Note: the PDK is modified. The flow below ran on IHP SG13G2 with a modified .lib file, in which the cells' delays, pin capacitances and power were randomly rescaled. The results are therefore not those of the original IHP SG13G2. The other PDK files (.lef, .gds, wire RC) are unchanged.

===== src/rtl/frameblock_pkg.sv =====
// Shared constants, state encoding and coordinate helper for the frameblock
// display-side scanout logic.
package frameblock_pkg;

   localparam int BLOCK_DIM   = 32;
   localparam int BLOCK_WORDS = 1024;
   localparam int ID_W        = 7;
   localparam int ADDR_W      = 10;
   localparam int PIX_W       = 16;
   localparam int HDR_WORDS   = 4;

   typedef enum logic [2:0] {
      ST_IDLE = 3'd0,
      ST_HDR  = 3'd1,
      ST_PIX  = 3'd2,
      ST_NEXT = 3'd3,
      ST_HOLD = 3'd4
   } scan_state_e;

   // Pixel origin of a block column/row index on the panel.
   function automatic logic [PIX_W-1:0] block_origin(input int blk);
      return PIX_W'(blk * BLOCK_DIM);
   endfunction

endpackage


===== src/rtl/frameblock_skid.sv =====
// Two-entry valid/ready skid buffer. The head entry drives the stream output
// directly from a register; the free-slot count lets the producer decide
// whether a read issued now can still be absorbed when its data lands.
module frameblock_skid
   import frameblock_pkg::*;
#(
   parameter int W = PIX_W + 1
) (
   input  logic         clk,
   input  logic         rst_n,
   input  logic         in_valid_i,
   input  logic [W-1:0] in_data_i,
   output logic         in_ready_o,
   output logic         out_valid_o,
   output logic [W-1:0] out_data_o,
   input  logic         out_ready_i,
   output logic [1:0]   free_o
);

   logic [1:0]   occ_q, occ_d;
   logic [W-1:0] head_q, head_d;
   logic [W-1:0] tail_q, tail_d;
   logic         push_s, pop_s;

   assign out_valid_o = (occ_q != 2'd0);
   assign out_data_o  = head_q;
   assign in_ready_o  = (occ_q != 2'd2) || out_ready_i;
   assign free_o      = 2'd2 - occ_q;
   assign push_s      = in_valid_i && in_ready_o;
   assign pop_s       = out_valid_o && out_ready_i;

   // Next-state of the two entries for every push/pop combination.
   always_comb begin
      occ_d  = occ_q;
      head_d = head_q;
      tail_d = tail_q;
      case ({push_s, pop_s})
         2'b10: begin
            case (occ_q)
               2'd0: begin
                  head_d = in_data_i;
                  occ_d  = 2'd1;
               end
               2'd1: begin
                  tail_d = in_data_i;
                  occ_d  = 2'd2;
               end
               default: occ_d = occ_q;
            endcase
         end
         2'b01: begin
            case (occ_q)
               2'd2: begin
                  head_d = tail_q;
                  occ_d  = 2'd1;
               end
               2'd1: occ_d = 2'd0;
               default: occ_d = occ_q;
            endcase
         end
         2'b11: begin
            case (occ_q)
               2'd1: head_d = in_data_i;
               2'd2: begin
                  head_d = tail_q;
                  tail_d = in_data_i;
               end
               default: occ_d = occ_q;
            endcase
         end
         default: occ_d = occ_q;
      endcase
   end

   // Entry and occupancy registers.
   always_ff @(posedge clk or negedge rst_n) begin
      if (!rst_n) begin
         occ_q  <= 2'd0;
         head_q <= '0;
         tail_q <= '0;
      end else begin
         occ_q  <= occ_d;
         head_q <= head_d;
         tail_q <= tail_d;
      end
   end

endmodule


===== src/rtl/frameblock_scanout.sv =====
// Display-side sequencer: waits for a finished block, emits its 4-word screen
// window header and 1024 pixels over a valid/ready stream, then releases the
// display buffer. Pixel reads are issued only when the skid buffer is known to
// have room when the 1-cycle-late read data arrives.
module frameblock_scanout
   import frameblock_pkg::*;
#(
   parameter int BLOCKS_X = 10,
   parameter int BLOCKS_Y = 8
) (
   input  logic              clk,
   input  logic              rst_n,
   input  logic              enable,
   input  logic [PIX_W-1:0]  display_rddata,
   output logic [ADDR_W-1:0] display_rdaddr,
   input  logic [ID_W-1:0]   display_id,
   input  logic              display_ready,
   output logic              display_next,
   output logic [PIX_W-1:0]  out_data,
   output logic              out_cmd,
   output logic              out_valid,
   input  logic              out_ready,
   output logic              busy,
   output logic [7:0]        skip_count
);

   localparam int NUM_BLOCKS = BLOCKS_X * BLOCKS_Y;

   scan_state_e       state_q, state_d;
   logic [1:0]        hdr_idx_q, hdr_idx_d;
   logic [PIX_W-1:0]  x0_q, x0_d, y0_q, y0_d;
   logic [ADDR_W:0]   issue_cnt_q, issue_cnt_d;
   logic [ADDR_W-1:0] pix_cnt_q, pix_cnt_d;
   logic              pend_q;
   logic [7:0]        skip_q, skip_d;
   logic              next_q, busy_q;

   logic              id_valid_s;
   logic [PIX_W-1:0]  x0_s, y0_s, hdr_word_s, hdr_data_s;
   logic              start_s, hdr_push_s, issue_win_s, issue_s, room_s;
   logic              push_valid_s;
   logic [PIX_W:0]    push_word_s;
   logic              skid_in_ready_s, skid_valid_s, pop_s;
   logic [PIX_W:0]    skid_out_s;
   logic [1:0]        free_s;

   assign id_valid_s = (int'(display_id) < NUM_BLOCKS);
   assign x0_s       = block_origin(int'(display_id) % BLOCKS_X);
   assign y0_s       = block_origin(int'(display_id) / BLOCKS_X);
   assign pop_s      = skid_valid_s && out_ready;

   // Header words after the first one come from the latched window origin.
   always_comb begin
      case (hdr_idx_q)
         2'd1:    hdr_word_s = x0_q + 16'd31;
         2'd2:    hdr_word_s = y0_q;
         2'd3:    hdr_word_s = y0_q + 16'd31;
         default: hdr_word_s = x0_q;
      endcase
   end

   // Scanout FSM, header sequencing, read issue and pixel handshake counting.
   always_comb begin
      state_d     = state_q;
      hdr_idx_d   = hdr_idx_q;
      x0_d        = x0_q;
      y0_d        = y0_q;
      pix_cnt_d   = pix_cnt_q;
      skip_d      = skip_q;
      start_s     = 1'b0;
      hdr_push_s  = 1'b0;
      hdr_data_s  = 16'd0;
      issue_win_s = 1'b0;
      case (state_q)
         ST_IDLE: begin
            if (enable && display_ready) begin
               if (id_valid_s) begin
                  // First header word goes straight from the incoming id.
                  x0_d       = x0_s;
                  y0_d       = y0_s;
                  hdr_push_s = 1'b1;
                  hdr_data_s = x0_s;
                  hdr_idx_d  = 2'd1;
                  pix_cnt_d  = '0;
                  start_s    = 1'b1;
                  state_d    = ST_HDR;
               end else begin
                  skip_d  = skip_q + 8'd1;
                  state_d = ST_NEXT;
               end
            end else begin
               state_d = ST_IDLE;
            end
         end
         ST_HDR: begin
            if (skid_in_ready_s) begin
               hdr_push_s = 1'b1;
               hdr_data_s = hdr_word_s;
               hdr_idx_d  = hdr_idx_q + 2'd1;
               if (hdr_idx_q == 2'(HDR_WORDS - 1)) begin
                  // Prefetch pixel 0 alongside the last header word.
                  issue_win_s = 1'b1;
                  state_d     = ST_PIX;
               end else begin
                  state_d = ST_HDR;
               end
            end else begin
               state_d = ST_HDR;
            end
         end
         ST_PIX: begin
            issue_win_s = 1'b1;
            if (pop_s && !skid_out_s[PIX_W]) begin
               pix_cnt_d = pix_cnt_q + 10'd1;
               if (pix_cnt_q == ADDR_W'(BLOCK_WORDS - 1)) begin
                  state_d = ST_NEXT;
               end else begin
                  state_d = ST_PIX;
               end
            end else begin
               state_d = ST_PIX;
            end
         end
         ST_NEXT: state_d = ST_HOLD;
         ST_HOLD: state_d = ST_IDLE;
         default: state_d = ST_IDLE;
      endcase

      // Landing read data and header words never coincide.
      push_valid_s = hdr_push_s || pend_q;
      push_word_s  = pend_q ? {1'b0, display_rddata} : {1'b1, hdr_data_s};
      // A read issued now lands next cycle; it needs a free slot then.
      room_s  = ({1'b0, free_s} + {2'b00, pop_s}) >= ({2'b00, push_valid_s} + 3'd1);
      issue_s = issue_win_s && !issue_cnt_q[ADDR_W] && room_s;
      issue_cnt_d = start_s ? '0 : (issue_cnt_q + {{ADDR_W{1'b0}}, issue_s});
   end

   // State, counters and registered status outputs.
   always_ff @(posedge clk or negedge rst_n) begin
      if (!rst_n) begin
         state_q     <= ST_IDLE;
         hdr_idx_q   <= 2'd0;
         x0_q        <= 16'd0;
         y0_q        <= 16'd0;
         issue_cnt_q <= '0;
         pix_cnt_q   <= '0;
         pend_q      <= 1'b0;
         skip_q      <= 8'd0;
         next_q      <= 1'b0;
         busy_q      <= 1'b0;
      end else begin
         state_q     <= state_d;
         hdr_idx_q   <= hdr_idx_d;
         x0_q        <= x0_d;
         y0_q        <= y0_d;
         issue_cnt_q <= issue_cnt_d;
         pix_cnt_q   <= pix_cnt_d;
         pend_q      <= issue_s;
         skip_q      <= skip_d;
         next_q      <= (state_d == ST_NEXT);
         busy_q      <= (state_d != ST_IDLE);
      end
   end

   frameblock_skid #(
      .W(PIX_W + 1)
   ) u_skid (
      .clk        (clk),
      .rst_n      (rst_n),
      .in_valid_i (push_valid_s),
      .in_data_i  (push_word_s),
      .in_ready_o (skid_in_ready_s),
      .out_valid_o(skid_valid_s),
      .out_data_o (skid_out_s),
      .out_ready_i(out_ready),
      .free_o     (free_s)
   );

   assign display_rdaddr = issue_cnt_q[ADDR_W-1:0];
   assign display_next   = next_q;
   assign busy           = busy_q;
   assign skip_count     = skip_q;
   assign out_valid      = skid_valid_s;
   assign out_cmd        = skid_out_s[PIX_W];
   assign out_data       = skid_out_s[PIX_W-1:0];

endmodule


===== config.mk =====
export PLATFORM = ihp-sg13g2
export DESIGN_NAME = frameblock_scanout
export DESIGN_NICKNAME = d
export VERILOG_FILES = /design/src/rtl/frameblock_pkg.sv /design/src/rtl/frameblock_skid.sv /design/src/rtl/frameblock_scanout.sv
export SDC_FILE = /design/constraint.sdc
export NUM_CORES = 1
export LEC_CHECK = 0
export ABC_AREA = 1
export BUFFER_PORTS_ARGS = -buffer_cell sg13g2_buf_2
export CORE_MARGIN = 25
export CORE_UTILIZATION = 45
export DETAILED_ROUTE_END_ITERATION = 6
export LIB_FILES = /design/modified/sg13g2_stdcell_typ_1p20V_25C.lib
export PLACE_DENSITY = 0.77
export SYNTH_ARGS = -nofsm -noshare
export SYNTH_HDL_FRONTEND = slang
export SYNTH_SLANG_ARGS = --single-unit

===== constraint.sdc =====
create_clock -name clk -period 2.2 [get_ports clk]
set_input_delay 0.33 -clock clk [delete_from_list [all_inputs] [get_ports clk]]
set_output_delay 0.33 -clock clk [all_outputs]
set_load 0.05 [all_outputs]

===== ihp-sg13g2_excerpts/config.mk =====
# From ihp-sg13g2/config.mk (excerpt)
# The design's config.mk overrides what is set with ?=.
export DONT_USE_CELLS += \
sg13g2_lgcp_1 \
sg13g2_sighold \
sg13g2_slgcp_1 \
sg13g2_dfrbp_2
export MIN_ROUTING_LAYER    ?= Metal2
export MAX_ROUTING_LAYER    ?= Metal5

===== ihp-sg13g2_excerpts/tech.lef =====
# From ihp-sg13g2/lef/sg13g2_tech.lef (excerpt)
LAYER Metal2
  TYPE ROUTING ;
  DIRECTION VERTICAL ;
  PITCH 0.48 ;
  WIDTH 0.20 ;
END Metal2
LAYER Metal3
  TYPE ROUTING ;
  DIRECTION HORIZONTAL ;
  PITCH 0.42 ;
  WIDTH 0.20 ;
END Metal3
LAYER Metal4
  TYPE ROUTING ;
  DIRECTION VERTICAL ;
  PITCH 0.48 ;
  WIDTH 0.20 ;
END Metal4
LAYER Metal5
  TYPE ROUTING ;
  DIRECTION HORIZONTAL ;
  PITCH 0.42 ;
  WIDTH 0.20 ;
END Metal5
# From ihp-sg13g2/lef/sg13g2_stdcell.lef (excerpt)
SITE CoreSite
  CLASS CORE ;
  SIZE 0.48 BY 3.78 ;
END CoreSite

===== ihp-sg13g2_excerpts/setRC.tcl =====
# From ihp-sg13g2/setRC.tcl (excerpt)
# kohm/um and pF/um, for estimates until the routed wires are extracted.
set_layer_rc -layer Metal2 -resistance 2.53519E-03 -capacitance 1.69121E-04
set_layer_rc -layer Metal3 -resistance 1.54329E-03 -capacitance 1.82832E-04
set_layer_rc -layer Metal4 -resistance 6.31424E-04 -capacitance 1.66454E-04
set_layer_rc -layer Metal5 -resistance 6.84051E-04 -capacitance 8.57431E-05
set_wire_rc -signal -resistance 2.07259E-03 -capacitance 1.73072E-04
set_wire_rc -clock -resistance 2.48603E-03 -capacitance 1.44812E-04

===== ihp-sg13g2_excerpts/modified/cells.lib =====
/* modified .lib: these are not the original PDK's values */
/* Excerpt of the modified library that the flow read. It holds, for a selection of cell families,
   the type with the most instances after synthesis of run 1. Some cells of the worst setup path
   after synthesis of run 1 are included. Delay tables are given for some arcs of that path, cut to
   the rows and columns near its slews and loads. The other tables are samples, cut to their first
   index points. Everything else is left out. */
/* /design/modified/sg13g2_stdcell_typ_1p20V_25C.lib (modified) */
library (sg13g2_stdcell_typ_1p20V_25C) {
  delay_model : table_lookup;
  capacitive_load_unit (1,pf);
  leakage_power_unit : "1pW";
  time_unit : "1ns";
  voltage_unit : "1V";
  input_threshold_pct_fall : 50;
  input_threshold_pct_rise : 50;
  nom_voltage : 1.2;
  output_threshold_pct_fall : 50;
  output_threshold_pct_rise : 50;
  slew_lower_threshold_pct_fall : 20;
  slew_lower_threshold_pct_rise : 20;
  slew_upper_threshold_pct_fall : 80;
  slew_upper_threshold_pct_rise : 80;
  power_lut_template (POWER_7x7ds1) {
    variable_1 : input_transition_time;
    variable_2 : total_output_net_capacitance;
  }
  lu_table_template (TIMING_DELAY_7x7ds1) {
    variable_1 : input_net_transition;
    variable_2 : total_output_net_capacitance;
  }
  power_lut_template (passive_POWER_7x1ds1) {
    variable_1 : input_transition_time;
  }
  cell (sg13g2_a21oi_1) {
    area : 9.072;
    cell_leakage_power : 77.8444;
    pin (Y) {
      direction : "output";
      function : "!((A1*A2)+B1)";
      timing () {
        related_pin : "A1";
        timing_sense : negative_unate;
        timing_type : combinational;
        cell_rise (TIMING_DELAY_7x7ds1) {
          index_1 ("0.0186, 0.0966, 0.174");
          index_2 ("0.001, 0.0234, 0.039");
          values ( \
            "0.0403428, 0.153685, 0.231113", \
            "0.0624771, 0.181599, 0.259392", \
            "0.0745935, 0.205069, 0.283852" \
          );
        }
      }
      internal_power () {
        related_pin : "B1";
        rise_power (POWER_7x7ds1) {
          index_1 ("0.0186, 0.0966, 0.174");
          index_2 ("0.001, 0.0234, 0.039");
          values ( \
            "0.00235911, 0.00282981, 0.00278639", \
            "0.00229658, 0.00256801, 0.00261854", \
            "0.00245858, 0.00248748, 0.00255008" \
          );
        }
      }
    }
    pin (A1) {
      direction : "input";
      capacitance : 0.00449074;
      rise_capacitance : 0.00444902;
      fall_capacitance : 0.00453246;
    }
    pin (A2) {
      direction : "input";
      capacitance : 0.00454374;
      rise_capacitance : 0.00461277;
      fall_capacitance : 0.00447471;
    }
    pin (B1) {
      direction : "input";
      capacitance : 0.00428865;
      rise_capacitance : 0.00439371;
      fall_capacitance : 0.00418361;
    }
  }
  cell (sg13g2_and2_2) {
    area : 10.8864;
    pin (X) {
      direction : "output";
      function : "(A*B)";
      timing () {
        related_pin : "A";
        timing_sense : positive_unate;
        timing_type : combinational;
        cell_rise (TIMING_DELAY_7x7ds1) {
          index_1 ("0.0186, 0.0966, 0.174");
          index_2 ("0.001, 0.0468");
          values ( \
            "0.0746934, 0.145515", \
            "0.107782, 0.17937", \
            "0.131465, 0.204785" \
          );
        }
      }
    }
    pin (A) {
      direction : "input";
      capacitance : 0.00375719;
      rise_capacitance : 0.00376311;
      fall_capacitance : 0.00375125;
    }
    pin (B) {
      direction : "input";
      capacitance : 0.00377877;
      rise_capacitance : 0.00386489;
      fall_capacitance : 0.00369264;
    }
  }
  cell (sg13g2_and3_1) {
    area : 12.7008;
    cell_leakage_power : 152.528;
    pin (X) {
      direction : "output";
      function : "(A*B*C)";
    }
    pin (A) {
      direction : "input";
      capacitance : 0.00375287;
      rise_capacitance : 0.00374233;
      fall_capacitance : 0.00376339;
    }
    pin (B) {
      direction : "input";
      capacitance : 0.00372133;
      rise_capacitance : 0.00378366;
      fall_capacitance : 0.00365899;
    }
    pin (C) {
      direction : "input";
      capacitance : 0.00373327;
      rise_capacitance : 0.00381338;
      fall_capacitance : 0.00365316;
    }
  }
  cell (sg13g2_buf_1) {
    area : 7.2576;
    cell_leakage_power : 115.833;
    pin (X) {
      direction : "output";
      function : "A";
      timing () {
        related_pin : "A";
        timing_sense : positive_unate;
        timing_type : combinational;
        cell_fall (TIMING_DELAY_7x7ds1) {
          index_1 ("0.0186, 0.0966, 0.174");
          index_2 ("0.001, 0.0234, 0.039, 0.0648");
          values ( \
            "0.0500634, 0.102496, 0.135635, 0.19016", \
            "0.0812072, 0.135029, 0.168231, 0.222799", \
            "0.10015, 0.155291, 0.188596, 0.243309" \
          );
        }
      }
    }
    pin (A) {
      direction : "input";
      capacitance : 0.00219549;
      rise_capacitance : 0.00222395;
      fall_capacitance : 0.00216703;
    }
  }
  cell (sg13g2_dfrbpq_1) {
    area : 48.9888;
    cell_leakage_power : 408.413;
    pin (Q) {
      direction : "output";
      function : "IQ";
      timing () {
        related_pin : "CLK";
        timing_sense : non_unate;
        timing_type : rising_edge;
        cell_rise (TIMING_DELAY_7x7ds1) {
          index_1 ("0.0186, 0.0966");
          index_2 ("0.001, 0.0234, 0.039");
          values ( \
            "0.176633, 0.250358, 0.299305", \
            "0.219088, 0.293463, 0.342541" \
          );
        }
      }
    }
    pin (CLK) {
      direction : "input";
      capacitance : 0.00396064;
      rise_capacitance : 0.00424617;
      fall_capacitance : 0.00362752;
      internal_power () {
        rise_power (passive_POWER_7x1ds1) {
          index_1 ("0.0186, 0.0966");
          values ( \
            "0.0119305, 0.0115133" \
          );
        }
      }
    }
    pin (D) {
      direction : "input";
      capacitance : 0.00203006;
      rise_capacitance : 0.00201563;
      fall_capacitance : 0.0020445;
    }
    pin (RESET_B) {
      direction : "input";
      capacitance : 0.00727392;
      rise_capacitance : 0.00728812;
      fall_capacitance : 0.00726208;
    }
    ff (IQ,IQN) {
      clear : "RESET_B'";
      clocked_on : "CLK";
      next_state : "D";
    }
  }
  cell (sg13g2_inv_1) {
    area : 5.4432;
    cell_leakage_power : 64.8933;
    pin (Y) {
      direction : "output";
      function : "!(A)";
      timing () {
        related_pin : "A";
        timing_sense : negative_unate;
        timing_type : combinational;
        cell_rise (TIMING_DELAY_7x7ds1) {
          index_1 ("0.0186, 0.0966");
          index_2 ("0.001, 0.0234, 0.039");
          values ( \
            "0.0207703, 0.0857459, 0.129418", \
            "0.0402317, 0.128653, 0.174065" \
          );
        }
      }
    }
    pin (A) {
      direction : "input";
      capacitance : 0.00324022;
      rise_capacitance : 0.0032987;
      fall_capacitance : 0.00318175;
    }
  }
  cell (sg13g2_mux2_1) {
    area : 18.144;
    cell_leakage_power : 275.9;
    pin (X) {
      direction : "output";
      function : "(!S*A0)+(S*A1)";
      timing () {
        related_pin : "A0";
        timing_sense : positive_unate;
        timing_type : combinational;
        cell_rise (TIMING_DELAY_7x7ds1) {
          index_1 ("0.0186, 0.0966");
          index_2 ("0.001, 0.0234, 0.039");
          values ( \
            "0.0847611, 0.160528, 0.208152", \
            "0.122863, 0.198986, 0.246714" \
          );
        }
      }
    }
    pin (A0) {
      direction : "input";
      capacitance : 0.00316983;
      rise_capacitance : 0.00321823;
      fall_capacitance : 0.00312141;
    }
    pin (A1) {
      direction : "input";
      capacitance : 0.00328846;
      rise_capacitance : 0.00333667;
      fall_capacitance : 0.00324024;
    }
    pin (S) {
      direction : "input";
      capacitance : 0.00575735;
      rise_capacitance : 0.00581011;
      fall_capacitance : 0.00570459;
    }
  }
  cell (sg13g2_nand2_1) {
    area : 7.2576;
    cell_leakage_power : 62.5591;
    pin (Y) {
      direction : "output";
      function : "!(A*B)";
    }
    pin (A) {
      direction : "input";
      capacitance : 0.00412688;
      rise_capacitance : 0.00418653;
      fall_capacitance : 0.00406723;
    }
    pin (B) {
      direction : "input";
      capacitance : 0.00425871;
      rise_capacitance : 0.00442732;
      fall_capacitance : 0.00409009;
    }
  }
  cell (sg13g2_nand2_2) {
    area : 10.8864;
    pin (Y) {
      direction : "output";
      function : "!(A*B)";
      timing () {
        related_pin : "A";
        timing_sense : negative_unate;
        timing_type : combinational;
        cell_fall (TIMING_DELAY_7x7ds1) {
          index_1 ("0.0186, 0.0966, 0.174");
          index_2 ("0.001, 0.0468");
          values ( \
            "0.0302573, 0.140051", \
            "0.053044, 0.185175", \
            "0.0659007, 0.224369" \
          );
        }
      }
    }
    pin (A) {
      direction : "input";
      capacitance : 0.00799602;
      rise_capacitance : 0.00812843;
      fall_capacitance : 0.00786361;
    }
    pin (B) {
      direction : "input";
      capacitance : 0.00816978;
      rise_capacitance : 0.0085118;
      fall_capacitance : 0.00782775;
    }
  }
  cell (sg13g2_nor2_1) {
    area : 7.2576;
    cell_leakage_power : 58.8757;
    pin (Y) {
      direction : "output";
      function : "!(A+B)";
      internal_power () {
        related_pin : "B";
        rise_power (POWER_7x7ds1) {
          index_1 ("0.0186, 0.0966");
          index_2 ("0.001, 0.0234");
          values ( \
            "0.00281261, 0.00333868", \
            "0.00270757, 0.00301975" \
          );
        }
      }
    }
    pin (A) {
      direction : "input";
      capacitance : 0.00340556;
      rise_capacitance : 0.00337364;
      fall_capacitance : 0.00343748;
    }
    pin (B) {
      direction : "input";
      capacitance : 0.00326935;
      rise_capacitance : 0.0033519;
      fall_capacitance : 0.00318678;
    }
  }
  cell (sg13g2_nor2b_1) {
    area : 9.072;
    pin (Y) {
      direction : "output";
      function : "!(A+!B_N)";
      timing () {
        related_pin : "B_N";
        timing_sense : positive_unate;
        timing_type : combinational;
        cell_fall (TIMING_DELAY_7x7ds1) {
          index_1 ("0.0186, 0.0966, 0.174");
          index_2 ("0.001, 0.0234, 0.039");
          values ( \
            "0.0483215, 0.0925936, 0.12129", \
            "0.0757055, 0.120946, 0.149707", \
            "0.0927043, 0.138749, 0.167564" \
          );
        }
      }
    }
    pin (A) {
      direction : "input";
      capacitance : 0.0032743;
      rise_capacitance : 0.00335707;
      fall_capacitance : 0.00319153;
    }
    pin (B_N) {
      direction : "input";
      capacitance : 0.00253784;
      rise_capacitance : 0.00257167;
      fall_capacitance : 0.00250403;
    }
  }
  cell (sg13g2_o21ai_1) {
    area : 9.072;
    cell_leakage_power : 148.169;
    pin (Y) {
      direction : "output";
      function : "!((A1+A2)*B1)";
      timing () {
        related_pin : "A1";
        timing_sense : negative_unate;
        timing_type : combinational;
        cell_rise (TIMING_DELAY_7x7ds1) {
          index_1 ("0.0186, 0.0966, 0.174");
          index_2 ("0.001, 0.0234, 0.039");
          values ( \
            "0.0601573, 0.201264, 0.297886", \
            "0.0858135, 0.230429, 0.327305", \
            "0.102496, 0.255389, 0.352619" \
          );
        }
      }
    }
    pin (A1) {
      direction : "input";
      capacitance : 0.00401214;
      rise_capacitance : 0.00412237;
      fall_capacitance : 0.00390191;
    }
    pin (A2) {
      direction : "input";
      capacitance : 0.00397531;
      rise_capacitance : 0.00419777;
      fall_capacitance : 0.00375286;
    }
    pin (B1) {
      direction : "input";
      capacitance : 0.00381946;
      rise_capacitance : 0.00392655;
      fall_capacitance : 0.00371237;
    }
  }
  cell (sg13g2_xnor2_1) {
    area : 14.5152;
    cell_leakage_power : 153.866;
    pin (Y) {
      direction : "output";
      function : "!(A^B)";
      timing () {
        related_pin : "A";
        timing_sense : non_unate;
        timing_type : combinational;
        cell_rise (TIMING_DELAY_7x7ds1) {
          index_1 ("0.0186, 0.0966, 0.174");
          index_2 ("0.001, 0.0234");
          values ( \
            "0.0718029, 0.246068", \
            "0.108158, 0.28853", \
            "0.130742, 0.325204" \
          );
        }
      }
    }
    pin (A) {
      direction : "input";
      capacitance : 0.00601532;
      rise_capacitance : 0.00605083;
      fall_capacitance : 0.0059798;
    }
    pin (B) {
      direction : "input";
      capacitance : 0.00544449;
      rise_capacitance : 0.00546728;
      fall_capacitance : 0.0054217;
    }
  }
}

The following results are with the modified .lib, not the original.
==> Yosys cells after proc, flatten, opt, wreduce, memory -nomap -nowiden <==
Cells that the tools add are included.
Widths: inputs -> output; s select.
{ "totals": {"register_bits": 95, "latchBits": 0, "ramBits": 0, "mem_bits_ro": 0, "in_bits": 28, "out_inout_bits": 38, "wordCells": 118, "mem_count": 0} }
{ "op_classes": {"add_sub_neg": 9, "multipliers": 0, "div_mod_pow": 2, "magnitude_cmp": 2, "eq_ne": 25, "shift": 0, "mux": 40, "n_bitwise": 1, "reduce_logical": 26} }
{ "ops": {"columns": ["operator", "count"], "rows": [
  ["$mux 17", 5],
  ["$pmux 17 s2", 2],
  ["$pmux 17 s3", 1],
  ["$mux 16", 3],
  ["$pmux 16 s3", 1],
  ["$add 16x5->16 const B", 2],
  ["$div 8x5->32 const B", 1],
  ["$mod 8x5->32 const B", 1],
  ["$pmux 16 s2", 1],
  ["$mux 10", 3],
  ["$pmux 10 s2", 1],
  ["$pmux 2 s2", 4],
  ["$pmux 3 s4", 1],
  ["$reduce_and 3->1", 4],
  ["$reduce_and 4->1", 3],
  ["$add 11x1->11", 1],
  ["$mux 11", 1],
  ["$add 10x1->10 const B", 1],
  ["$eq 10x10->1 const B", 1],
  ["$eq 2x2->1 const B", 5],
  ["$mux 2", 5],
  ["$ne 2x2->1 const B", 5],
  ["$reduce_bool 2->1", 5],
  ["$eq 3x2->1 const B", 3],
  ["22 further kinds", 45]
]} }

==> Logic depth before layout (Yosys ltp) <==
Gate-level depths: netlist of run 1.
{ "depth": {"depth_word": 10, "depth_mapped": 27, "mapped_depth_nobuf": 27} }

==> By module <==
From an unflattened synthesis of run 1, not the netlist that was laid out.
{ "unflattened": {"cells_unflattened": 595, "area_unflattened_um2": 8231.7} }
{ "modules_own_cells": {"columns": ["mod", "instances", "cells_per_inst", "area_each_um2", "seq_area_each_um2"], "rows": [
  ["frameblock_scanout", 1, 346, 4757.1, 2204.5],
  ["frameblock_skid", 1, 249, 3474.6, 1763.6]
]} }

==> Worst setup path after synthesis of run 1 <==
No wires, ideal clock.
{ "synth_timing": {"path_type": "input port to flip-flop", "startpoint": "input out_ready", "endpoint": "register issue_cnt_q[10]", "setup_ns": 0.137, "t_arrival_ns": 1.668, "required_ns": 2.063, "setup_slack_ns": 0.395, "stages": 17, "n_path_buf": 1, "cell_sequence": "buf_1 -> nor2_2 -> nor2_2 -> nor3_2 -> nand2_2 -> nor2b_1 -> nor2_2 -> and2_2 -> nand2_2 -> nor2b_2 -> nand2_2 -> nor3_2 -> nand2_2 -> nor3_2 -> and2_1 -> nor2_1 -> nor2_1"} }
{ "synth_via": {"elab_chain_cells": 9, "word_cells_on_any_way": 14, "classes_between": "3 x add/sub; 1 x order compare; 5 x mux; 5 x reduce/logical"} }
{ "synth_lines": {"columns": ["element", "line_no", "text"], "rows": [
  ["start, declared", "frameblock_scanout.sv:22", "input logic out_ready,"],
  ["$logic_or 1x1->1", "frameblock_skid.sv:27", "assign in_ready_o = (occ_q != 2'd2) || out_ready_i;"],
  ["$mux 1", "frameblock_scanout.sv:96", "if (skid_in_ready_s) begin"],
  ["$pmux 1 s2", "frameblock_scanout.sv:74", "case (state_q)"],
  ["$logic_or 1x1->1", "frameblock_scanout.sv:130", "push_valid_s = hdr_push_s || pend_q;"],
  ["$add 1x1->2", "frameblock_scanout.sv:133", "room_s = ({1'b0, free_s} + {2'b00, pop_s}) >= ({2'b00, push_valid_s} + 3'd1);"],
  ["$ge 3x2->1", "frameblock_scanout.sv:133", null],
  ["$logic_and 1x1->1 *", "frameblock_scanout.sv:134", "issue_s = issue_win_s && !issue_cnt_q[ADDR_W] && room_s;"],
  ["named net issue_s", "frameblock_scanout.sv:40", "logic start_s, hdr_push_s, issue_win_s, issue_s, room_s;"],
  ["$add 11x1->11 *", "frameblock_scanout.sv:135", "issue_cnt_d = start_s ? '0 : (issue_cnt_q + {{ADDR_W{1'b0}}, issue_s});"],
  ["$mux 11 *", "frameblock_scanout.sv:135", null],
  ["named net issue_cnt_d[10]", "frameblock_scanout.sv:32", "logic [ADDR_W:0] issue_cnt_q, issue_cnt_d;"],
  ["end signal, assigned", "frameblock_scanout.sv:156", "issue_cnt_q <= issue_cnt_d;"],
  ["end, declared", "frameblock_scanout.sv:32", null]
]} }
The timed path passes the listed nets; every way through them passes the cells marked *.
A chain may end at the register's enable or synchronous reset.

==> Worst setup path after layout of run 1 <==
{ "layout_timing": {"startpoint": "register u_skid.occ_q[1]", "endpoint": "register issue_cnt_q[10]"} }
{ "layout_via": {"elab_chain_cells": 10, "word_cells_on_any_way": 17, "classes_between": "4 x add/sub; 1 x order compare; 1 x eq/ne; 5 x mux; 6 x reduce/logical"} }
{ "layout_lines": {"columns": ["element", "line_no", "text"], "rows": [
  ["start, declared", "frameblock_skid.sv:20", "logic [1:0] occ_q, occ_d;"],
  ["start signal, assigned", "frameblock_skid.sv:78", "occ_q <= 2'd0;"],
  ["start signal, assigned", "frameblock_skid.sv:82", "occ_q <= occ_d;"],
  ["$ne 2x2->1", "frameblock_skid.sv:27", null],
  ["$logic_or 1x1->1", "frameblock_skid.sv:27", null],
  ["$mux 1", "frameblock_scanout.sv:96", null],
  ["$pmux 1 s2", "frameblock_scanout.sv:74", null],
  ["$logic_or 1x1->1", "frameblock_scanout.sv:130", null],
  ["$add 1x1->2", "frameblock_scanout.sv:133", null],
  ["$ge 3x2->1", "frameblock_scanout.sv:133", null],
  ["$logic_and 1x1->1 *", "frameblock_scanout.sv:134", null],
  ["named net issue_s", "frameblock_scanout.sv:40", null],
  ["$add 11x1->11 *", "frameblock_scanout.sv:135", null],
  ["$mux 11 *", "frameblock_scanout.sv:135", null],
  ["named net issue_cnt_d[10]", "frameblock_scanout.sv:32", null]
]} }
Marked as above.

==> The excerpt's cells in the synthesized netlist of run 1 <==
{ "synth_cell_usage": {"columns": ["cell_type", "count", "total_area_um2"], "rows": [
  ["inv_1", 111, 604.2],
  ["nor2_1", 91, 660.4],
  ["dfrbpq_1", 81, 3968.1],
  ["a21oi_1", 78, 707.6],
  ["nor2b_1", 44, 399.2],
  ["buf_1", 26, 188.7],
  ["nand2_1", 16, 116.1],
  ["xnor2_1", 7, 101.6],
  ["and3_1", 7, 88.9],
  ["nand2_2", 4, 43.5],
  ["mux2_1", 3, 54.4],
  ["o21ai_1", 3, 27.2],
  ["and2_2", 1, 10.9],
  ["types not in the excerpt (13)", 61, 629.3],
  ["all cells", 533, 7600.2]
]} }

==> Worst setup path after synthesis of run 1, arc by arc <==
No wires, ideal clock.
{ "synth_path_start": {"path_type": "input port to flip-flop", "input_arrival_ns": 0.3300} }
{ "synth_arcs": {"columns": ["cell_type", "pins", "edges", "in_slew_ns", "fanout", "load_pF", "cell_delay_ns", "out_arrival_ns"], "rows": [
  ["buf_1", "A->X", "fall->fall", 0.0000, 6, 0.0289, 0.1064, 0.4364],
  ["nor2_2", "A->Y", "fall->rise", 0.0913, 3, 0.0131, 0.0827, 0.5191],
  ["nor2_2", "B->Y", "rise->fall", 0.0629, 6, 0.0278, 0.0621, 0.5813],
  ["nor3_2", "B->Y", "fall->rise", 0.0492, 5, 0.0215, 0.1369, 0.7181],
  ["nand2_2", "A->Y", "rise->fall", 0.1416, 2, 0.0067, 0.0788, 0.7970],
  ["nor2b_1", "B_N->Y", "fall->fall", 0.0579, 1, 0.0061, 0.0724, 0.8693],
  ["nor2_2", "B->Y", "fall->rise", 0.0278, 3, 0.0091, 0.0482, 0.9176],
  ["and2_2", "A->X", "rise->rise", 0.0466, 3, 0.0148, 0.1080, 1.0256],
  ["nand2_2", "A->Y", "rise->fall", 0.0446, 2, 0.0094, 0.0592, 1.0848],
  ["nor2b_2", "A->Y", "fall->rise", 0.0495, 3, 0.0148, 0.0671, 1.1519],
  ["nand2_2", "A->Y", "rise->fall", 0.0680, 3, 0.0124, 0.0756, 1.2275],
  ["nor3_2", "C->Y", "fall->rise", 0.0618, 3, 0.0148, 0.1008, 1.3282],
  ["nand2_2", "A->Y", "rise->fall", 0.1088, 3, 0.0124, 0.0890, 1.4172],
  ["nor3_2", "C->Y", "fall->rise", 0.0690, 3, 0.0105, 0.0862, 1.5034],
  ["and2_1", "A->X", "rise->rise", 0.0884, 2, 0.0067, 0.1026, 1.6060],
  ["nor2_1", "B->Y", "rise->fall", 0.0388, 1, 0.0032, 0.0272, 1.6332],
  ["nor2_1", "B->Y", "fall->rise", 0.0213, 1, 0.0020, 0.0347, 1.6678]
]} }
{ "synth_capture": {"t_arrival_ns": 1.6678, "required_ns": 2.0630, "setup_slack_ns": 0.3951} }

The following results are with the modified .lib, not the original.
==> impl_metrics.py, run 1 <==
metrics = {
    "worst_hold_path": {
        "hold_path_class": "in2reg",
    },
    "routing": {
        "wire_per_inst_um": 21.46,
        "finalWirelength_um": 13820,
        "num_vias": 3527,
        "drtAntennaViolNets": 0,
        "first_pass_iters": 4,
        "routed_via_density": 5.477,
        "drc": 0,
        "first_iter_violations": 111,
    },
    "status": {
        "violations": "fanout limit",
        "status": "finished with violations",
    },
    "sta": {
        "drv_fanout": 1,
        "min_period_ns": 1.973,
        "rsz0062_at_grt": "false",
        "final.period_utilization": 0.8970,
        "fin_skew_ns": 0.003075,
        "hold_violations": 0,
        "worst_pin_slew_ns": 0.5309,
        "finalSetupViolations": 0,
        "max_freq_ghz": 0.5068,
        "slew_viol_final": 0,
        "fin_tns_setup_ns": 0,
        "maxSlewHeadroom": 0.7883,
    },
    "pwr": {
        "p_leak_nw": 388.1,
        "powerDensity_nw_per_um2": 835.1,
        "max-vdd-ir-drop_mv": 6.912,
    },
    "critical_path": {
        "cp.arrival_ns": 2.15,
        "cp-start-kind": "flop",
        "cp_max_fo": 6,
        "criticalPathCategory": "reg2reg",
        "cp.required_ns": 2.38,
        "end_kind": "flop",
    },
    "logic_synthesis": {
        "ys_ff_latch": 81,
        "synthCells": 533,
        "synth_ff_type": "dfrbpq_1",
        "synth_nets": 561,
        "yosysWarningCount": 1,
        "synth_cell_type_count": 26,
        "synth_seq_area_share": 0.5221,
        "netlist_area_um2": 7601,
        "syn_area_per_cell_um2": 14.26,
    },
    "cells_and_area": {
        "antenna_cells": 0,
        "fin_nets": 659,
        "fin_area_um2": 8901,
        "syn_to_final_growth_pct": 17.12,
        "drive_above_1_share": 0.1786,
    },
    "floorplanning": {
        "die_w_um": 180.0,
        "taps": 0,
        "pin_count": 66,
        "core_area_um2": 16110,
        "start_util": 0.4719,
        "die_area_um2": 32390,
        "rows": 33,
        "die_h_um": 180.0,
    },
    "placed_design": {
        "hpwl_um": 11010,
        "io_buffers": 65,
        "post_dp_cell_area_um2": 8268,
        "gp_routability_congestion": 0.5003,
    },
    "cts": {
        "insertion_delay_ns": 0.32,
        "cts.sinks": 81,
        "cts_buffer_depth": 2,
        "root_buffer": "buf_4",
        "clk_pin_slew_ns": 0.04,
        "numCtsBuffers": 17,
        "cts_tree": "built",
        "cts_hold_buffers": 0,
        "htreeDepth": 4,
    },
    "global_routing": {
        "grt.total_usage": 0.06082,
        "grt_max_degree": 17,
        "antenna_found_initial": 0,
        "grt_pass1_vias": 3614,
        "grt_pass1_wl_um": 22340,
        "grt_overflow_total": 0,
    },
    "job": {
        "cap_violations": 0,
    },
}
==> critical path: stages (launching register included) <==
cell and delay, ns:
dfrbpq_2 0.24, nor2b_2 0.12, inv_2 0.07, nor2_2 0.07, nor2_2 0.08, nor3_2 0.16
nand2_2 0.09, nor2b_1 0.08, nor2_2 0.05, and2_2 0.11, nand2_2 0.07, nor2b_2 0.08
nand2_2 0.08, nor3_2 0.12, nand2_2 0.11, nor3_2 0.11, and2_1 0.12, nor2_1 0.03
nor2_1 0.05
==> metal layers <==
layer / wire length [um] / share of wire / track usage / vias up
Metal3: 6138 / 0.44 / 0.09544 / 44
Metal2: 7444 / 0.54 / 0.1545 / 1566
Metal5: 0 / 0 / 0 / -
Metal1: - / - / - / 1917
Metal4: 240 / 0.017 / 0 / 0
==> kinds of logic after synthesis <==
family                 after synthesis  share of synthesized area
AO/OA/AOI/OAI                       90                     0.1098
flip-flops                          81                     0.5221
AND/OR/NAND/NOR                    212                     0.2392
multiplexers                         3                   0.007162
XOR/XNOR                             8                    0.01528
buffers and inverters              139                     0.1065
==> synthesized netlist by cell type, types with 2 or more instances <==
cell | n | area [um2]
a21oi_1 | 78 | 707.6
a22oi_1 | 8 | 86.79
and3_1 | 7 | 88.91
buf_1 | 26 | 188.7
dfrbpq_1 | 81 | 3968
inv_1 | 111 | 604.2
mux2_1 | 3 | 54.43
nand2_1 | 16 | 116.1
nand2_2 | 4 | 43.55
nand2b_1 | 2 | 18.14
nor2_1 | 91 | 660.4
nor2_2 | 3 | 32.66
nor2b_1 | 44 | 399.2
nor2b_2 | 4 | 50.80
nor3_1 | 32 | 290.3
nor3_2 | 4 | 65.32
nor4_1 | 2 | 21.77
o21ai_1 | 3 | 27.22
xnor2_1 | 7 | 101.6
==> cell type report <==
type / instances / area [um2]
Multi-Input combinational cell: 313 / 2823
Fill cell: 889 / 7205
Inverter: 112 / 611.5
Clock buffer: 32 / 609.6
Timing Repair Buffer: 106 / 887.2
Sequential cell: 81 / 3970
==> path summary, 6_finish.rpt <==
kind / cells after the start / end / slack (ns) / from
setup / recovery: 18 / issue_cnt_q[10] / 0.23 / u_skid.occ_q[1]
hold / removal: 3 / u_skid.tail_q[11] / 0.21 / display_rddata[11]
setup reg to reg: 18 / issue_cnt_q[10] / 0.23 / u_skid.occ_q[1]
hold reg to reg: 1 / y0_q[8] / 0.30 / y0_q[8]
max in group asynchronous: 3 / y0_q[5] / 1.35 / rst_n
min in group asynchronous: 1 / skip_count[4] / 0.24 / rst_n
==> state kept, by name, summed over array words and instances (netlist names), 2 cells and up <==
signal,count
u_skid.out_data_o,17
u_skid.tail_q,17
pix_cnt_q,10
hdr_idx_q,2
skip_count,8
state_q,3
y0_q,4
u_skid.occ_q,2
x0_q,4
issue_cnt_q,11
==> cell usage in the layout (no fill, tap or decap) <==
cell type,n
and2_1,1
xor2_1,1
nand2_1,16
nor3_1,32
nor3_2,4
xnor2_1,7
buf_8,16
inv_1,111
nand2b_1,2
nor2_2,3
a21oi_1,78
and2_2,1
nand4_1,1
o21ai_1,3
buf_2,65
a21o_1,1
a22oi_1,8
buf_1,41
nor4_1,2
nor2_1,91
nand2_2,4
dfrbpq_2,1
nor2b_2,4
and3_1,7
buf_4,16
inv_2,1
nor2b_1,44
dfrbpq_1,80
mux2_1,3
==> report_power, final <==
| part | total [mW] | internal [mW] | switching, mW |
|---|---|---|---|
| Combinational | 2.38 | 0.979 | 1.40 |
| Clock | 1.87 | 1.39 | 0.474 |
| Sequential | 3.18 | 2.98 | 0.205 |
| Total | 7.43 | 5.35 | 2.08 |
==> timing repair <==
action                     4_1_cts  5_1_grt
setup endpoints to repair        0        2
setup buffers                    0        3
resized for setup                0        1
==> metrics by stage <==
stage               hold slack, ns  power [mW]  worst slack, ns  utilization  cells
detailed placement          0.2915       5.567           0.1360       0.5133    609
global placement            0.2891       5.490           0.2344       0.5133    609
global route                0.1849       7.795          0.04074       0.5527    644
CTS                         0.1990       7.451           0.1736       0.5512    641
floorplan                   0.2750       4.909           0.3951            -    533
finish                      0.2133       7.434           0.2266       0.5527    644
Note: power is estimated with default switching activity, not from simulation.
==> run 2: changes to the inputs <==
CORE_UTILIZATION = 53   (was 45)
PLACE_DENSITY = 0.87   (was 0.77)
SKIP_LAST_GASP = 1   (was default)
The following results are with the modified .lib, not the original.
==> run 2 against run 1 <==
Effect of this change:
- the flow still finishes with violations (fanout limit)
- worst setup slack worse by 0.0019 ns
- sequential share of layout area up 0.13 points
- global-route usage rose by 0.30 points
- die area shrank 11%
- utilization is 8.3 points higher
- worst hold slack got worse by 0.0027 ns
- clock power barely moved
- final cell count shrank 0.62%
- cell area down 0.35%
- wire length down 3.6%
- clock-buffer cell count stayed put
- sequential power is essentially flat
- critical endpoint unchanged
==> impl_metrics.py, run 2 (synthesis results as in run 1) <==
metrics = {
    "pwr": {
        "seq_power_share": 0.431,
        "switching_share": 0.2802,
        "max-vdd-ir-drop_mv": 9.660,
        "p_int_mw": 5.315,
        "p_switching_mw": 2.069,
        "powerDensity_nw_per_um2": 832.5,
        "power_frac_comb": 0.317,
        "p_leak_nw": 293.5,
        "clkPwrFrac": 0.252,
    },
    "floorplanning": {
        "die_h_um": 169.8,
        "taps": 0,
        "start_util": 0.5449,
        "pin_count": 66,
        "core_area_um2": 13950,
        "die_w_um": 169.8,
        "die_area_um2": 28820,
        "rows": 31,
    },
    "cells_and_area": {
        "final_common_cell": "inv_1",
        "fin_cells": 640,
        "antenna_cells": 0,
        "fin_nets": 655,
        "final_cell_mix": "111 x inv_1, 91 x nor2_1, 81 x dfrbpq_1",
        "final-seq-area_um2": 3968,
        "syn_to_final_growth_pct": 16.71,
        "drive_above_1_share": 0.1781,
        "multiInputGateArea_um2": 2823,
        "nFillCells": 690,
    },
    "worst_hold_path": {
        "hold_path_class": "in2reg",
        "min_to": "u_skid.tail_q[15]",
        "min_from": "display_rddata[15]",
        "hold_depth": 3,
    },
    "routing": {
        "first_iter_violations": 155,
        "metal2Wirelength_um": 7299,
        "routed_via_density": 5.539,
        "first_pass_iters": 4,
        "wire_per_inst_um": 20.83,
        "finalWirelength_um": 13330,
        "drtAntennaViolNets": 0,
        "num_vias": 3545,
        "drc": 0,
        "route.metal4.wl_um": 519,
        "routed-wl-metal3_um": 5493,
    },
    "critical_path": {
        "criticalPathCategory": "reg2reg",
        "cp.arrival_ns": 2.16,
        "cp-start-kind": "flop",
        "crit_chain": "nor2b_2, inv_2, nor2_2, nor2_2, nor3_2, nand2_2, nor2b_1, nor2_2, and2_2, nand2_2, nor2b_2, nand2_2, nor3_2, nand2_2, nor3_2, and2_1, nor2_1, nor2_1",
        "cp_max_fo": 6,
        "ff2ff_setup_slack_ns": 0.22,
        "timing.rr.end": "issue_cnt_q[10]",
        "cp.required_ns": 2.38,
        "cpMostUsedCell": "nand2_2",
        "reg2reg_depth": 18,
        "timing.rr.start": "u_skid.occ_q[1]",
        "end_kind": "flop",
        "cpMaxStageDelayCell": "dfrbpq_1",
        "slowest_delay_ns": 0.26,
    },
    "sta": {
        "worst_pin_slew_ns": 0.5247,
        "maxSlewHeadroom": 0.7907,
        "slew_viol_final": 0,
        "rsz0062_at_grt": "false",
        "layout_setup_ws_ns": 0.2247,
        "drv_fanout": 1,
        "fin_skew_ns": 0.003494,
        "fin_tns_setup_ns": 0,
        "finalSetupViolations": 0,
        "min_period_ns": 1.975,
        "hold_violations": 0,
        "max_freq_ghz": 0.5063,
        "final.period_utilization": 0.8979,
    },
    "cts": {
        "cts_setup_buffers": 0,
        "insertion_delay_ns": 0.32,
        "ctsResizeCount": 0,
        "cts.sinks": 81,
        "cts_tree": "built",
        "cts_buffer_depth": 2,
        "cts_hold_buffers": 0,
        "clk_pin_slew_ns": 0.04,
        "numCtsBuffers": 17,
        "htreeDepth": 4,
        "root_buffer": "buf_4",
    },
    "placed_design": {
        "gp_routability_congestion": 0.5348,
        "place_inst": 608,
        "hpwl_um": 10630,
        "io_buffers": 65,
        "dp_slack_ns": 0.06746,
    },
    "global_routing": {
        "antenna_found_initial": 0,
        "grt_pass1_wl_um": 20960,
        "grt_overflow_total": 0,
        "grt_max_degree": 17,
        "grt.total_usage": 0.06378,
        "grt_pass1_vias": 3435,
    },
    "status": {
        "violations": "fanout limit",
        "status": "finished with violations",
    },
    "job": {
        "cap_violations": 0,
    },
}
run 2: changes by cell type in the layout (fill, tap and decap cells not counted):
| cell | previous run | this run |
|---|---|---|
| dfrbpq_1 | 80 | 81 |
| buf_1 | 41 | 37 |
| dfrbpq_2 | 1 | 0 |
run 2: stage by stage:
step                total power [mW]    util  hold WS, ns  area, um2
floorplan                      4.909       -       0.2750       7601
global placement               5.457  0.5922       0.2847       8261
detailed placement             5.546  0.5922       0.2853       8261
CTS                            7.424  0.6359       0.1912       8871
global route                   7.730  0.6359       0.1832       8871
finish                         7.385  0.6359       0.2105       8871
run 2: per-layer routing:
metal	up-vias	share of wire	global-route usage
Metal1	1917	-	-
Metal2	1528	0.55	0.1688
Metal3	98	0.41	0.09312
Metal4	2	0.039	0.002040
Metal5	-	0.0012	0
run 2: power by group through the flow:
stage | clock network [mW] | registers [mW] | logic (mW)
floorplan | 0 | 3.46 | 1.44
CTS | 1.88 | 3.19 | 2.36
detailed placement | 0 | 3.21 | 2.34
global placement | 0 | 3.19 | 2.27
finish | 1.86 | 3.18 | 2.34
global route | 1.95 | 3.23 | 2.56
run 2: how the worst max path moves through the flow:
stage               slack (ns)  cells past startpoint                   end       startpoint
global placement          0.27                     27  u_skid.out_data_o[7]    display_id[4]
finish                    0.22                     18       issue_cnt_q[10]  u_skid.occ_q[1]
floorplan                 0.40                     17       issue_cnt_q[10]        out_ready
global route              0.04                     18       issue_cnt_q[10]  u_skid.occ_q[1]
detailed placement        0.07                     27  u_skid.out_data_o[7]    display_id[4]
CTS                       0.24                     18       issue_cnt_q[10]  u_skid.occ_q[1]
run 2: area by class of cell:
type / instances / area share
clock buffers: 32 / 0.06873
flip-flops and latches: 81 / 0.4473
inverters: 112 / 0.06893
repair buffers: 102 / 0.09675
multi-input cells: 313 / 0.3183
run 2: critical path, delay by kind of cell (launching register included):
| family | cells | cell delay (ns) |
|---|---|---|
| buffers and inverters | 1 | 0.06 |
| flip-flops | 1 | 0.26 |
| AND/OR/NAND/NOR | 17 | 1.50 |
==> run 3: changes to the inputs <==
CORE_MARGIN = 20   (was 25)
The following results are with the modified .lib, not the original.
==> run 3 against run 2 <==
Effect of this change:
- die area fell by 11%
- sequential share of layout area grew 0.064 points
- the run still ends with fanout limit unresolved
- clock skew is 0.0056 ns higher
- worst hold slack better by 0.0037 ns
- largest cell class unchanged
- utilization rose by 1.8 points
- fmax decreased by 1.4%
- clock power hardly changed
- register-to-register slack got worse by 0.03 ns
- worst setup slack worse by 0.027 ns
- highest routed layer is now Metal4
- wire length is 1.6% lower
- sequential power about the same
==> impl_metrics.py, run 3 (synthesis results as in run 1) <==
metrics = {
    "routing": {
        "finalWirelength_um": 13120,
        "routed_via_density": 5.495,
        "drc": 0,
        "first_iter_violations": 188,
        "drtAntennaViolNets": 0,
        "wire_per_inst_um": 20.56,
        "first_pass_iters": 4,
        "num_vias": 3506,
    },
    "sta": {
        "hold_violations": 0,
        "slew_viol_final": 0,
        "rsz0062_at_grt": "false",
        "layout_setup_ws_ns": 0.1976,
        "min_period_ns": 2.002,
        "max_freq_ghz": 0.4994,
        "maxSlewHeadroom": 0.7985,
        "final.period_utilization": 0.9102,
        "fin_tns_setup_ns": 0,
        "finalSetupViolations": 0,
        "fin_skew_ns": 0.009119,
        "drv_fanout": 1,
        "worst_pin_slew_ns": 0.5053,
    },
    "pwr": {
        "power_frac_comb": 0.318,
        "p_total_mw": 7.384,
        "clkPwrFrac": 0.252,
        "powerDensity_nw_per_um2": 833.6,
        "p_int_mw": 5.313,
        "seq_power_share": 0.431,
        "p_leak_nw": 267.2,
        "p_switching_mw": 2.070,
        "max-vdd-ir-drop_mv": 7.454,
        "switching_share": 0.2804,
    },
    "cts": {
        "cts.sinks": 81,
        "cts_buffer_depth": 2,
        "cts_hold_buffers": 0,
        "numCtsBuffers": 17,
        "cts_setup_buffers": 0,
        "cts_tree": "built",
        "htreeDepth": 4,
        "clk_pin_slew_ns": 0.04,
        "insertion_delay_ns": 0.32,
        "ctsResizeCount": 0,
        "root_buffer": "buf_4",
    },
    "status": {
        "violations": "fanout limit",
        "status": "finished with violations",
    },
    "global_routing": {
        "grt_overflow_total": 0,
        "grt_pass1_vias": 3596,
        "grt.total_usage": 0.07209,
        "grt_max_degree": 17,
        "antenna_found_initial": 0,
        "grt_pass1_wl_um": 21620,
    },
    "critical_path": {
        "criticalPathCategory": "reg2reg",
        "cp_max_fo": 6,
        "cp.arrival_ns": 2.18,
        "cp_top_family": "simple AND/OR/NAND/NOR gates",
        "cp.required_ns": 2.38,
        "ff2ff_setup_slack_ns": 0.20,
        "end_kind": "flop",
        "worst-path-buf-inv": 1,
        "cpMostUsedCell": "nand2_2",
        "reg2reg_depth": 18,
        "cp-start-kind": "flop",
        "timing.rr.end": "issue_cnt_q[10]",
        "crit_chain": "nor2b_2, inv_2, nor2_2, nor2_2, nor3_2, nand2_2, nor2b_1, nor2_2, and2_2, nand2_2, nor2b_2, nand2_2, nor3_2, nand2_2, nor3_2, and2_1, nor2_1, nor2_1",
        "cpMaxStageDelayCell": "dfrbpq_1",
        "timing.rr.start": "u_skid.occ_q[1]",
        "slowest_delay_ns": 0.28,
    },
    "job": {
        "cap_violations": 0,
    },
    "placed_design": {
        "io_buffers": 65,
        "gp_routability_congestion": 0.5276,
        "place_inst": 606,
        "dp_slack_ns": 0.1633,
        "hpwl_um": 10460,
    },
    "cells_and_area": {
        "fin_nets": 653,
        "drive_above_1_share": 0.1803,
        "final_common_cell": "inv_1",
        "final_cell_mix": "111 x inv_1, 91 x nor2_1, 81 x dfrbpq_1",
        "fin_cells": 638,
        "antenna_cells": 0,
        "syn_to_final_growth_pct": 16.54,
    },
    "worst_hold_path": {
        "min_from": "display_rddata[11]",
        "min_to": "u_skid.tail_q[11]",
        "hold_path_class": "in2reg",
        "hold_depth": 3,
    },
    "floorplanning": {
        "taps": 0,
        "die_h_um": 159.8,
        "die_w_um": 159.8,
        "rows": 30,
        "die_area_um2": 25520,
        "core_area_um2": 13550,
        "start_util": 0.5608,
        "pin_count": 66,
    },
}
-- run 3: metrics by stage --
stage	utilization	area, um2	hold WS (ns)
after CTS	0.6535	8858	0.1968
after global routing	0.6535	8858	0.1862
after floorplan	-	7601	0.2750
after global placement	0.6086	8248	0.2956
after detailed placement	0.6086	8248	0.2958
final	0.6535	8858	0.2142
-- run 3: layer usage --
metal	wire length [um]	vias up	GRT usage
Metal2	7165	1529	0.1869
Metal3	5548	70	0.1094
Metal4	401	0	0.001411
Metal1	-	1907	-
Metal5	0	-	0
-- run 3: worst max path at each step --
stage                          from              endpoint  cells after the start
global route        u_skid.occ_q[1]       issue_cnt_q[10]                     18
global placement      display_id[4]  u_skid.out_data_o[7]                     27
CTS                 u_skid.occ_q[1]       issue_cnt_q[10]                     18
floorplan                 out_ready       issue_cnt_q[10]                     17
finish              u_skid.occ_q[1]       issue_cnt_q[10]                     18
detailed placement    display_id[4]  u_skid.out_data_o[7]                     27
-- run 3: power groups by stage --
stage          Clock [mW]  Combinational (mW)  Sequential [mW]
6_report             1.86                2.35             3.18
2_1_floorplan           0                1.44             3.46
3_5_place_dp            0                2.35             3.20
3_3_place_gp            0                2.27             3.18
4_1_cts              1.88                2.37             3.18
5_1_grt              1.95                2.56             3.21
-- run 3: cell type report --
class / instances / area, um2
inverter: 112 / 611.5
timing repair buffer: 100 / 845.5
sequential: 81 / 3968
multi-input combinational: 313 / 2823
clock buffer: 32 / 609.6
fill: 718 / 4696
-- run 3: tightest hold or removal path, cell delays in order --
cell and delay (ns):
buf_2 0.06, a21oi_1 0.07, a21oi_1 0.03
